## config.mk

```make
export PLATFORM = asap7
export DESIGN_NAME = quadrilatero_sa_dispatcher
export DESIGN_NICKNAME = d
export VERILOG_FILES = /design/src/rtl/quadrilatero_sa_dispatcher.sv
export SDC_FILE = /design/constraint.sdc
export NUM_CORES = 1
export LEC_CHECK = 0
export BUFFER_PORTS_ARGS = -buffer_cell BUFx4_ASAP7_75t_R
export CAP_MARGIN = 5
export CORE_MARGIN = 1.2
export CORE_UTILIZATION = 53
export CORNER = TC
export CTS_BUF_LIST = BUFx4_ASAP7_75t_R BUFx8_ASAP7_75t_R BUFx16f_ASAP7_75t_R
export CTS_CLUSTER_DIAMETER = 5
export CTS_CLUSTER_SIZE = 8
export DETAILED_ROUTE_END_ITERATION = 6
export GPL_ROUTABILITY_DRIVEN = 0
export PLACE_DENSITY_LB_ADDON = 0.2
export REMOVE_ABC_BUFFERS = 1
export SETUP_SLACK_MARGIN = 50.0
export SLEW_MARGIN = 30
export SYNTH_ARGS = -nofsm -noshare
export SYNTH_HDL_FRONTEND = slang
export SYNTH_SLANG_ARGS = --single-unit
export TNS_END_PERCENT = 5
```

## constraint.sdc

```tcl
# times in ps, capacitances in fF
create_clock -name clk_i -period 890 [get_ports clk_i]
set_input_delay 267 -clock clk_i [delete_from_list [all_inputs] [get_ports clk_i]]
set_output_delay 267 -clock clk_i [all_outputs]
set_load 5 [all_outputs]
```

## src/rtl/quadrilatero_sa_dispatcher.sv

```systemverilog
// quadrilatero_sa_dispatcher: RAW/saturation hazard gate with registered push into the SA issue queue
module quadrilatero_sa_dispatcher #(
  parameter int N_REGS = 8,
  parameter int MAX_INFLIGHT = 3,
  parameter int INSTR_WIDTH = 32,
  localparam int RW = $clog2(N_REGS),
  localparam int CW = $clog2(MAX_INFLIGHT + 1)
) (
  input  logic                   clk_i,
  input  logic                   rst_ni,
  input  logic                   instr_valid_i,
  output logic                   instr_ready_o,
  input  logic [INSTR_WIDTH-1:0] instr_i,
  input  logic [RW-1:0]          rd_i,
  input  logic [RW-1:0]          rs1_i,
  input  logic [RW-1:0]          rs2_i,
  input  logic                   issue_queue_full_i,
  output logic                   dispatch_o,
  output logic [INSTR_WIDTH-1:0] dispatched_instr_o,
  input  logic                   finish_i,
  input  logic [RW-1:0]          finish_rd_i,
  input  logic                   drain_i,
  output logic                   idle_o,
  output logic                   err_o
);
  logic [CW-1:0] cnt [N_REGS];
  logic [N_REGS-1:0] inc, dec;
  logic hazard, accept, all_zero;
  always_comb begin
    hazard = cnt[rs1_i] != '0 || cnt[rs2_i] != '0 || cnt[rd_i] == CW'(MAX_INFLIGHT);
    instr_ready_o = !drain_i && !issue_queue_full_i && !hazard;
    accept = instr_valid_i && instr_ready_o;
    all_zero = 1'b1;
    for (int i = 0; i < N_REGS; i++) begin
      inc[i] = accept && rd_i == RW'(i);
      dec[i] = finish_i && finish_rd_i == RW'(i) && cnt[i] != '0;
      all_zero = all_zero && cnt[i] == '0;
    end
    idle_o = all_zero && !dispatch_o;
  end
  always_ff @(posedge clk_i or negedge rst_ni) begin
    if (!rst_ni) begin
      for (int i = 0; i < N_REGS; i++) cnt[i] <= '0;
      dispatch_o <= 1'b0;
      dispatched_instr_o <= '0;
      err_o <= 1'b0;
    end else begin
      for (int i = 0; i < N_REGS; i++) cnt[i] <= cnt[i] + CW'(inc[i]) - CW'(dec[i]);
      dispatch_o <= accept;
      if (accept) dispatched_instr_o <= instr_i;
      if (finish_i && cnt[finish_rd_i] == '0) err_o <= 1'b1;
    end
  end
endmodule

```

==> impl_metrics.json, run 1 <==
{
  "worst_clock_skew_ps": 3.75,
  "synth_area_um2": 45.5,
  "critPathLaunchType": "input port",
  "tritoncts": "done",
  "critical_path_cell_by_cell": "BUFx4, INVx1, OAI21x1, AO33x2, AOI211x1, AND4x1, BUFx4",
  "drc": 0,
  "grt_start_max_net_pins": 51,
  "fp.dieW_um": 11.7,
  "layout_cell_share_with_drive_strength_beyond_1_pct": 32.1,
  "yosysSeqAreaShare_pct": 41.7,
  "routed_wirelength_um": 966,
  "insertedDiodeCount": 0,
  "finalCriticalPeriod_ps": 743,
  "clock_sink_count": 50,
  "nNetsFinal": 513,
  "crit_fanout": 11,
  "synth_warnings": 1,
  "worst_ep_required_time_ps": 623,
  "layout-area-overhead-vs-synth_pct": 26.1,
  "synth_comb_area_leader": "simple AND/OR/NAND/NOR gates",
  "cap_violations": 0,
  "route.detailed.wl_per_inst_um": 1.82,
  "cts_made_buffers": 5,
  "cts_root_buf": "BUFx4",
  "pin_count": 86,
  "synth_compound_area_share_pct": 18.1,
  "post_synthesis_cell_type_count": 36,
  "yosys.area_share.adder_pct": 0,
  "maxClockFrequency_ghz": 1.35,
  "post-cts-setup-buffer-count": 0,
  "avgViaCountPerCell": 6.59,
  "grt-ovfl-total": 0,
  "synth_simple_gate_area_share_pct": 24.7,
  "total_power_mw": 0.324,
  "post-synth-top-area-cell": "DFFASRHQNx1",
  "final_hold_viols": 0,
  "cp_bufs_invs": 3,
  "netlist_top_cells_count": "INVx1, DFFASRHQNx1, AND3x1, AO21x1, AND4x1",
  "dr.pass1.iters": 3,
  "die_y_um": 11.7,
  "postLayoutCoreUtil_pct": 70.1,
  "postCtsResizedCells": 0,
  "ys.flop_type": "DFFASRHQNx1",
  "port_buffers": 85,
  "grt_first_pass_wirelength_mm": 1.54,
  "worst-slew-pin-transition_ps": 158,
  "std_cell_rows": 33,
  "timing.final.crit_share_pct": 83.5,
  "core_footprint_um2": 81.8,
  "critical_path_data_arrival_time_ps": 476,
  "dpl.cell_count": 522,
  "worst_path_largest_cell_delay_ps": 40,
  "worst_slack_ps": 147,
  "critical_path.top_delay_family": "buffers and inverters",
  "status": "completed",
  "crit_path_frequent_cell": "BUFx4",
  "max-vdd-ir-drop_v": 0.00179,
  "top_post_synthesis_cells_by_area": "DFFASRHQNx1, AND3x1, AO21x1",
  "detail_route.iter0.violations": 100,
  "start_util_pct": 55.6,
  "timing.critical_path.slowest_stage_cell": "AO33x2",
  "aggregate_negative_setup_slack_ps": 0,
  "synthXorXnorAreaFrac_pct": 5.06,
  "cellPowerDensity_mw_per_mm2": 5650,
  "clk_latency_ps": 58,
  "number_of_global_route_vias_before_repair": 3245,
  "fp.dieArea_um2": 136,
  "ctsHtreeMaxLevel": 2,
  "post-dp-hpwl_um": 730,
  "min_delay_worst_type": "reg2reg",
  "rsz0062_at_grt": "no",
  "clockBufferDepth": 2,
  "fraction_of_registers_with_async_set_or_reset_after_synthesis_pct": 100,
  "grt_usage_pct": 8.61,
  "critPathKind": "in2out",
  "yosys.cell_count.top_type": "INVx1",
  "cp-end-kind": "output pin",
  "setup_viol": 0,
  "antenna_left": 0,
  "cts_hold_buffers": 0,
  "via_count": 3494,
  "relSlewSlack_pct": 50.6,
  "synthDominantCellAreaShare_pct": 41.7,
  "clk_pin_slew_ps": 28,
  "power.static_leakage_nw": 42.0,
  "post_synth_inst_count": 342,
  "pre_cts_ws_ps": 150,
  "finalMaxSlewViolations": 0,
  "synth.ff_latch_count": 50,
  "synth.avg_cell_area_um2": 0.133,
  "final-instance-count-excl-fill": 530
}
## per-layer routing
layer  global-route usage, %  vias to the layer above  wire (um)
M1                         -                     1339          -
M2                      19.8                     1879        349
M3                      15.9                      231        456
M4                      4.09                       45        117
M5                      2.70                        0         42
M6                         0                        0          0
M7                         0                        -          0
## logic make-up after synthesis
group | Yosys count
compound gates | 79
xor+xnor | 14
buf+inv | 84
flops | 50
other cells | 1
simple gates | 114
## report_power, final
group / internal, mW / switching [mW]
Clock: 0.0133 / 0.0216
Combinational: 0.0824 / 0.0927
Sequential: 0.0969 / 0.0174
Total: 0.193 / 0.132
## cell type report
cell class                      instances  area [um^2]
Inverter                               61         2.67
Multi-Input combinational cell        207         21.8
Clock inverter                          2        0.160
Sequential cell                        50         19.0
Clock buffer                            6        0.612
Fill cell                             442         24.4
Tie cell                               50         2.19
Tap cell                               66         1.92
Timing Repair Buffer                   88         9.05
## per-stage QoR
stage          cell area (um^2)  hold WS, ps
3_5_place_dp               56.6         69.5
6_report                   57.4         68.5
3_3_place_gp               56.3         67.6
4_1_cts                    57.4         69.0
5_1_grt                    57.4         69.8
2_1_floorplan              45.6         75.4
## path summary, 6_finish.rpt
path / start / to / slack (ps) / cells past startpoint
setup / recovery: rd_i[0] / instr_ready_o / 147 / 7
min in group asynchronous: rst_ni / dispatched_instr_o[19] / 218 / 1
setup reg to reg: cnt[8] / dispatched_instr_o[24] / 428 / 8
hold / removal: err_o / err_o / 69 / 2
max in group asynchronous: rst_ni / cnt[9] / 627 / 1
hold reg to reg: err_o / err_o / 69 / 2
## layout by cell type, fill, tap and decap left out, types with 2 or more instances in the layout
master / n
AO32x2: 2
XOR2x2: 3
TIEHIx1: 50
AND3x1: 42
NAND2x1: 15
XNOR2x1: 4
INVx1: 61
NAND3x1: 4
AO21x1: 41
DFFASRHQNx1: 50
AND2x2: 9
AND4x1: 18
BUFx4: 91
XNOR2x2: 7
OAI21x1: 5
BUFx6f: 2
AND5x2: 3
OR3x1: 10
OR2x2: 5
NOR2x1: 4
OA21x2: 11
OA211x2: 7
AOI211x1: 3
AOI21x1: 4
## tightest hold or removal path, stage by stage (launching register included)
cell and delay [ps]:
DFFASRHQNx1 57, INVx1 11, AO21x1 19
## sequential cells by signal, indices dropped and copies added (netlist names)
register and count:
dispatched_instr_o 32, cnt 16, err_o 1, dispatch_o 1
Power figures use the tool's default switching activity.
==> run 2: changes to the inputs <==
==> constraint.sdc (replaced) <==
# times in ps, capacitances in fF
create_clock -name clk_i -period 700 [get_ports clk_i]
set_input_delay 210 -clock clk_i [delete_from_list [all_inputs] [get_ports clk_i]]
set_output_delay 210 -clock clk_i [all_outputs]
set_load 5 [all_outputs]
==> run 2 against run 1 <==
Critical endpoint unchanged. Design area shrank 0.48%. Largest cell class unchanged. Combinational power rose by 27%. Routed wire length increased by 0.72%. Clock skew is 0.83 ps higher. Critical path depth unchanged. Non-clock buffer count decreased by 1.
==> impl_metrics.json, run 2 (synthesis results as in run 1) <==
{
  "status": "completed",
  "final_hold_viols": 0,
  "aggregate_negative_setup_slack_ps": 0,
  "tritoncts": "done",
  "clk_latency_ps": 58,
  "critPathLaunchType": "input port",
  "post-dp-hpwl_um": 722,
  "final.fill_count": 455,
  "critPathKind": "in2out",
  "largest_registers": "dispatched_instr_o x32, cnt x16",
  "flip_flop_count_of_the_largest_register_all_copies_and_words_added": 32,
  "timing.final.crit_share_pct": 90.1,
  "cp-end-kind": "output pin",
  "total_power_mw": 0.411,
  "insertedDiodeCount": 0,
  "layout_cell_share_with_drive_strength_beyond_1_pct": 31.8,
  "critical_path_data_arrival_time_ps": 421,
  "fp.dieW_um": 11.7,
  "finalCriticalPeriod_ps": 631,
  "crit_fanout": 11,
  "cellPowerDensity_mw_per_mm2": 7200,
  "cts_hold_buffers": 0,
  "grt_first_pass_wirelength_mm": 1.57,
  "cap_violations": 0,
  "cts_made_buffers": 5,
  "whs_ps": 67.3,
  "postCtsResizedCells": 0,
  "worst_clock_skew_ps": 4.58,
  "detail_route.iter0.violations": 135,
  "die_y_um": 11.7,
  "std_cell_rows": 33,
  "grt_start_max_net_pins": 51,
  "min_delay_worst_type": "reg2reg",
  "dpl.cell_count": 521,
  "drc": 0,
  "layout-area-overhead-vs-synth_pct": 25.5,
  "power.static_leakage_nw": 41.3,
  "pre_cts_ws_ps": 75.2,
  "grt_usage_pct": 8.73,
  "worst_path_largest_cell_delay_ps": 40,
  "antenna_left": 0,
  "postLayoutCoreUtil_pct": 69.8,
  "fp.dieArea_um2": 136,
  "core_footprint_um2": 81.8,
  "route.detailed.wl_per_inst_um": 1.84,
  "clk_pin_slew_ps": 28,
  "ctsHtreeMaxLevel": 2,
  "worstHoldPathCells": 2,
  "post-cts-setup-buffer-count": 0,
  "nNetsFinal": 512,
  "postPlaceCellArea_um2": 56.4,
  "via_count": 3464,
  "port_buffers": 85,
  "max-vdd-ir-drop_v": 0.00203,
  "worst_ep_required_time_ps": 490,
  "avgViaCountPerCell": 6.56,
  "finalMaxSlewViolations": 0,
  "timing.critical_path.slowest_stage_cell": "AO33x2",
  "dr.pass1.iters": 4,
  "start_util_pct": 55.6,
  "grt-ovfl-total": 0,
  "routed_wirelength_um": 973,
  "maxClockFrequency_ghz": 1.58,
  "most-common-layout-cells": "BUFx4, INVx1, DFFASRHQNx1, TIEHIx1, AND3x1",
  "worst_slack_ps": 69.0,
  "critical_path_cell_by_cell": "BUFx4, INVx1, OAI21x1, AO33x2, AOI211x1, AND4x1, BUFx4",
  "clockBufferDepth": 2,
  "relSlewSlack_pct": 51.0,
  "number_of_global_route_vias_before_repair": 3269,
  "clock_sink_count": 50,
  "crit_path_frequent_cell": "BUFx4",
  "pin_count": 86,
  "setup_viol": 0,
  "r2r_setup_slack_ps": 282,
  "worstRegToRegCells": 8,
  "final-instance-count-excl-fill": 528,
  "rsz0062_at_grt": "no",
  "mostFrequentLayoutCell": "BUFx4",
  "worst-slew-pin-transition_ps": 157,
  "cts_root_buf": "BUFx4",
  "finish.instance_area_um2": 57.1,
  "most_flop_heavy_register": "dispatched_instr_o"
}
==> run 2: final timing paths <==
check,start,endpoint
max in group asynchronous,rst_ni,cnt[2]
worst max register to register,cnt[0],dispatched_instr_o[20]
worst min register to register,err_o,err_o
worst max-delay path,rd_i[0],instr_ready_o
min in group asynchronous,rst_ni,dispatched_instr_o[23]
worst min-delay path,err_o,err_o
==> run 2: layout make-up <==
cell class,instances,area (um^2),share of cell area [%]
clock buffers,6,0.612,1.07
tie cells,50,2.19,3.83
flip-flops and latches,50,19.0,33.2
multi-input cells,207,21.8,38.2
clock inverters,1,0.0875,0.153
inverters,61,2.67,4.67
repair buffers,87,8.85,15.5
well taps,66,1.92,3.37
==> run 2: report_power, final <==
part           internal [mW]  leakage [nW]  switching, mW  total, mW
Sequential             0.123          8.25         0.0222      0.145
Clock                 0.0163         0.819         0.0267     0.0430
Combinational          0.105          32.2          0.118      0.222
Total                  0.244          41.3          0.167      0.411
==> run 2: worst max-delay path: cells and delay by family <==
family	cells	cell delay, ps
buffers and inverters	3	95
AND/OR/NAND/NOR	1	36
AO/OA/AOI/OAI	3	77
==> run 2: metal layers <==
| metal | global-route usage, % | up-vias | wire [um] |
|---|---|---|---|
| M4 | 3.50 | 48 | 110 |
| M2 | 20.3 | 1839 | 368 |
| M6 | 0 | 0 | 0 |
| M1 | - | 1336 | - |
| M3 | 16.6 | 241 | 453 |
| M5 | 2.55 | 0 | 41 |
| M7 | 0 | - | 0 |
==> run 3: changes to the inputs <==
==> constraint.sdc (replaced) <==
# times in ps, capacitances in fF
create_clock -name clk_i -period 808 [get_ports clk_i]
set_input_delay 242.4 -clock clk_i [delete_from_list [all_inputs] [get_ports clk_i]]
set_output_delay 242.4 -clock clk_i [all_outputs]
set_load 5 [all_outputs]
==> run 3 against run 2 <==
Clock-buffer cell count decreased by 1. Combinational power is 13% lower. Global-route usage grew 0.10 points. First-iteration DRC count decreased by 44%. Largest power group unchanged. Highest routed layer unchanged.
==> impl_metrics.json, run 3 (synthesis results as in run 1) <==
{
  "route.detailed.wl_per_inst_um": 1.84,
  "cp_bufs_invs": 3,
  "critical_path_cell_by_cell": "BUFx4, INVx1, OAI21x1, AO33x2, AOI211x1, AND4x1, BUFx4",
  "postLayoutCoreUtil_pct": 70.1,
  "via_count": 3521,
  "layout-area-overhead-vs-synth_pct": 26.1,
  "most_flop_heavy_register": "dispatched_instr_o",
  "clock_sink_count": 50,
  "grt_start_max_net_pins": 51,
  "fp.dieW_um": 11.7,
  "layout_cell_share_with_drive_strength_beyond_1_pct": 32.1,
  "start_util_pct": 55.6,
  "status": "completed",
  "antenna_left": 0,
  "core_footprint_um2": 81.8,
  "pre_cts_ws_ps": 118,
  "timing.critical_path.slowest_stage_cell": "AO33x2",
  "gr-max-usage-layer": "M2",
  "worst-slew-pin-transition_ps": 155,
  "total_power_mw": 0.357,
  "grt_usage_pct": 8.84,
  "pin_count": 86,
  "critPathLaunchType": "input port",
  "nNetsFinal": 513,
  "cellPowerDensity_mw_per_mm2": 6220,
  "startpoint": "rd_i[0]",
  "flip_flop_count_of_the_largest_register_all_copies_and_words_added": 32,
  "drc": 0,
  "crit_path_frequent_cell": "BUFx4",
  "max-vdd-ir-drop_v": 0.00160,
  "critical_path_data_arrival_time_ps": 456,
  "worstRegToRegCells": 8,
  "largest_registers": "dispatched_instr_o x32, cnt x16",
  "min_delay_worst_type": "reg2reg",
  "postPlaceCellArea_um2": 56.6,
  "grt_first_pass_wirelength_mm": 1.59,
  "avgViaCountPerCell": 6.64,
  "dr.pass1.iters": 4,
  "cts_root_buf": "BUFx4",
  "most-common-layout-cells": "BUFx4, INVx1, DFFASRHQNx1, TIEHIx1, AND3x1",
  "aggregate_negative_setup_slack_ps": 0,
  "power.static_leakage_nw": 42.0,
  "clk_pin_slew_ps": 29,
  "worst_ep_required_time_ps": 566,
  "detail_route.iter0.violations": 76,
  "dpl.cell_count": 522,
  "final.fill_count": 472,
  "cts_hold_buffers": 0,
  "finish.instance_area_um2": 57.4,
  "maxClockFrequency_ghz": 1.43,
  "sequential_cell_area_um2": 19.0,
  "finalMaxSlewViolations": 0,
  "post-dp-hpwl_um": 727,
  "cap_violations": 0,
  "die_y_um": 11.7,
  "finalCriticalPeriod_ps": 698,
  "relSlewSlack_pct": 51.5,
  "worst_slack_ps": 110,
  "timing.final.crit_share_pct": 86.4,
  "critPathKind": "in2out",
  "clockBufferDepth": 2,
  "insertedDiodeCount": 0,
  "ctsHtreeMaxLevel": 2,
  "globalRoutem2Util_pct": 20.0,
  "worstReg2RegStart": "cnt[8]",
  "crit_fanout": 11,
  "clk_latency_ps": 59,
  "whs_ps": 66.4,
  "setup_viol": 0,
  "post-cts-setup-buffer-count": 0,
  "critical_path.top_delay_family": "buffers and inverters",
  "cp-end-kind": "output pin",
  "worst_clock_skew_ps": 4.23,
  "final-instance-count-excl-fill": 530,
  "worstHoldPathCells": 2,
  "mostFrequentLayoutCell": "BUFx4",
  "postCtsResizedCells": 0,
  "multi_input_comb_area_um2": 21.8,
  "port_buffers": 85,
  "cts_made_buffers": 5,
  "gr-usage-m4_pct": 4.15,
  "number_of_global_route_vias_before_repair": 3330,
  "m3_usage_pct": 16.7,
  "tritoncts": "done",
  "fp.dieArea_um2": 136,
  "grt-ovfl-total": 0,
  "final_hold_viols": 0,
  "std_cell_rows": 33,
  "rsz0062_at_grt": "no",
  "worst_path_largest_cell_delay_ps": 40,
  "routed_wirelength_um": 973,
  "critical_path_cell_count": 7,
  "timing.hold.worst.start": "err_o"
}
[run 3: cell types whose count changed in the layout (fill, tap and decap cells not counted)]
cell    previous run  this run
INVx6              0         1
BUFx6f             0         2
INVx2              0         1
BUFx3              2         1
BUFx4             91        90
INVx4              1         0
INVx3              0         1
[run 3: report_power, final]
group	switching [mW]	internal, mW	total, mW
sequential	0.0191	0.107	0.126
combinational	0.102	0.0908	0.193
clock	0.0248	0.0130	0.0378
total	0.146	0.211	0.357
[run 3: path summary, 6_finish.rpt]
path,endpoint,slack [ps]
max,instr_ready_o,110
min,err_o,66
max reg2reg,dispatched_instr_o[24],350
min reg2reg,err_o,66
max in group asynchronous,cnt[10],567
min in group asynchronous,dispatched_instr_o[23],191
[run 3: worst min-delay path, stage by stage (launching register included)]
cell         delay [ps]
DFFASRHQNx1          56
INVx1                10
AO21x1               19
[run 3: final cells by class]
type | instances | share of cell area [%]
clock inverters | 3 | 0.432
repair buffers | 88 | 15.8
tie cells | 50 | 3.81
clock buffers | 5 | 0.890
multi-input cells | 207 | 38.0
flip-flops and latches | 50 | 33.0
inverters | 61 | 4.65
well taps | 66 | 3.36
[run 3: layer usage]
layer,routed length [um],up-vias
M4,114,42
M1,-,1338
M6,0,0
M7,0,-
M5,40,0
M3,459,246
M2,359,1895
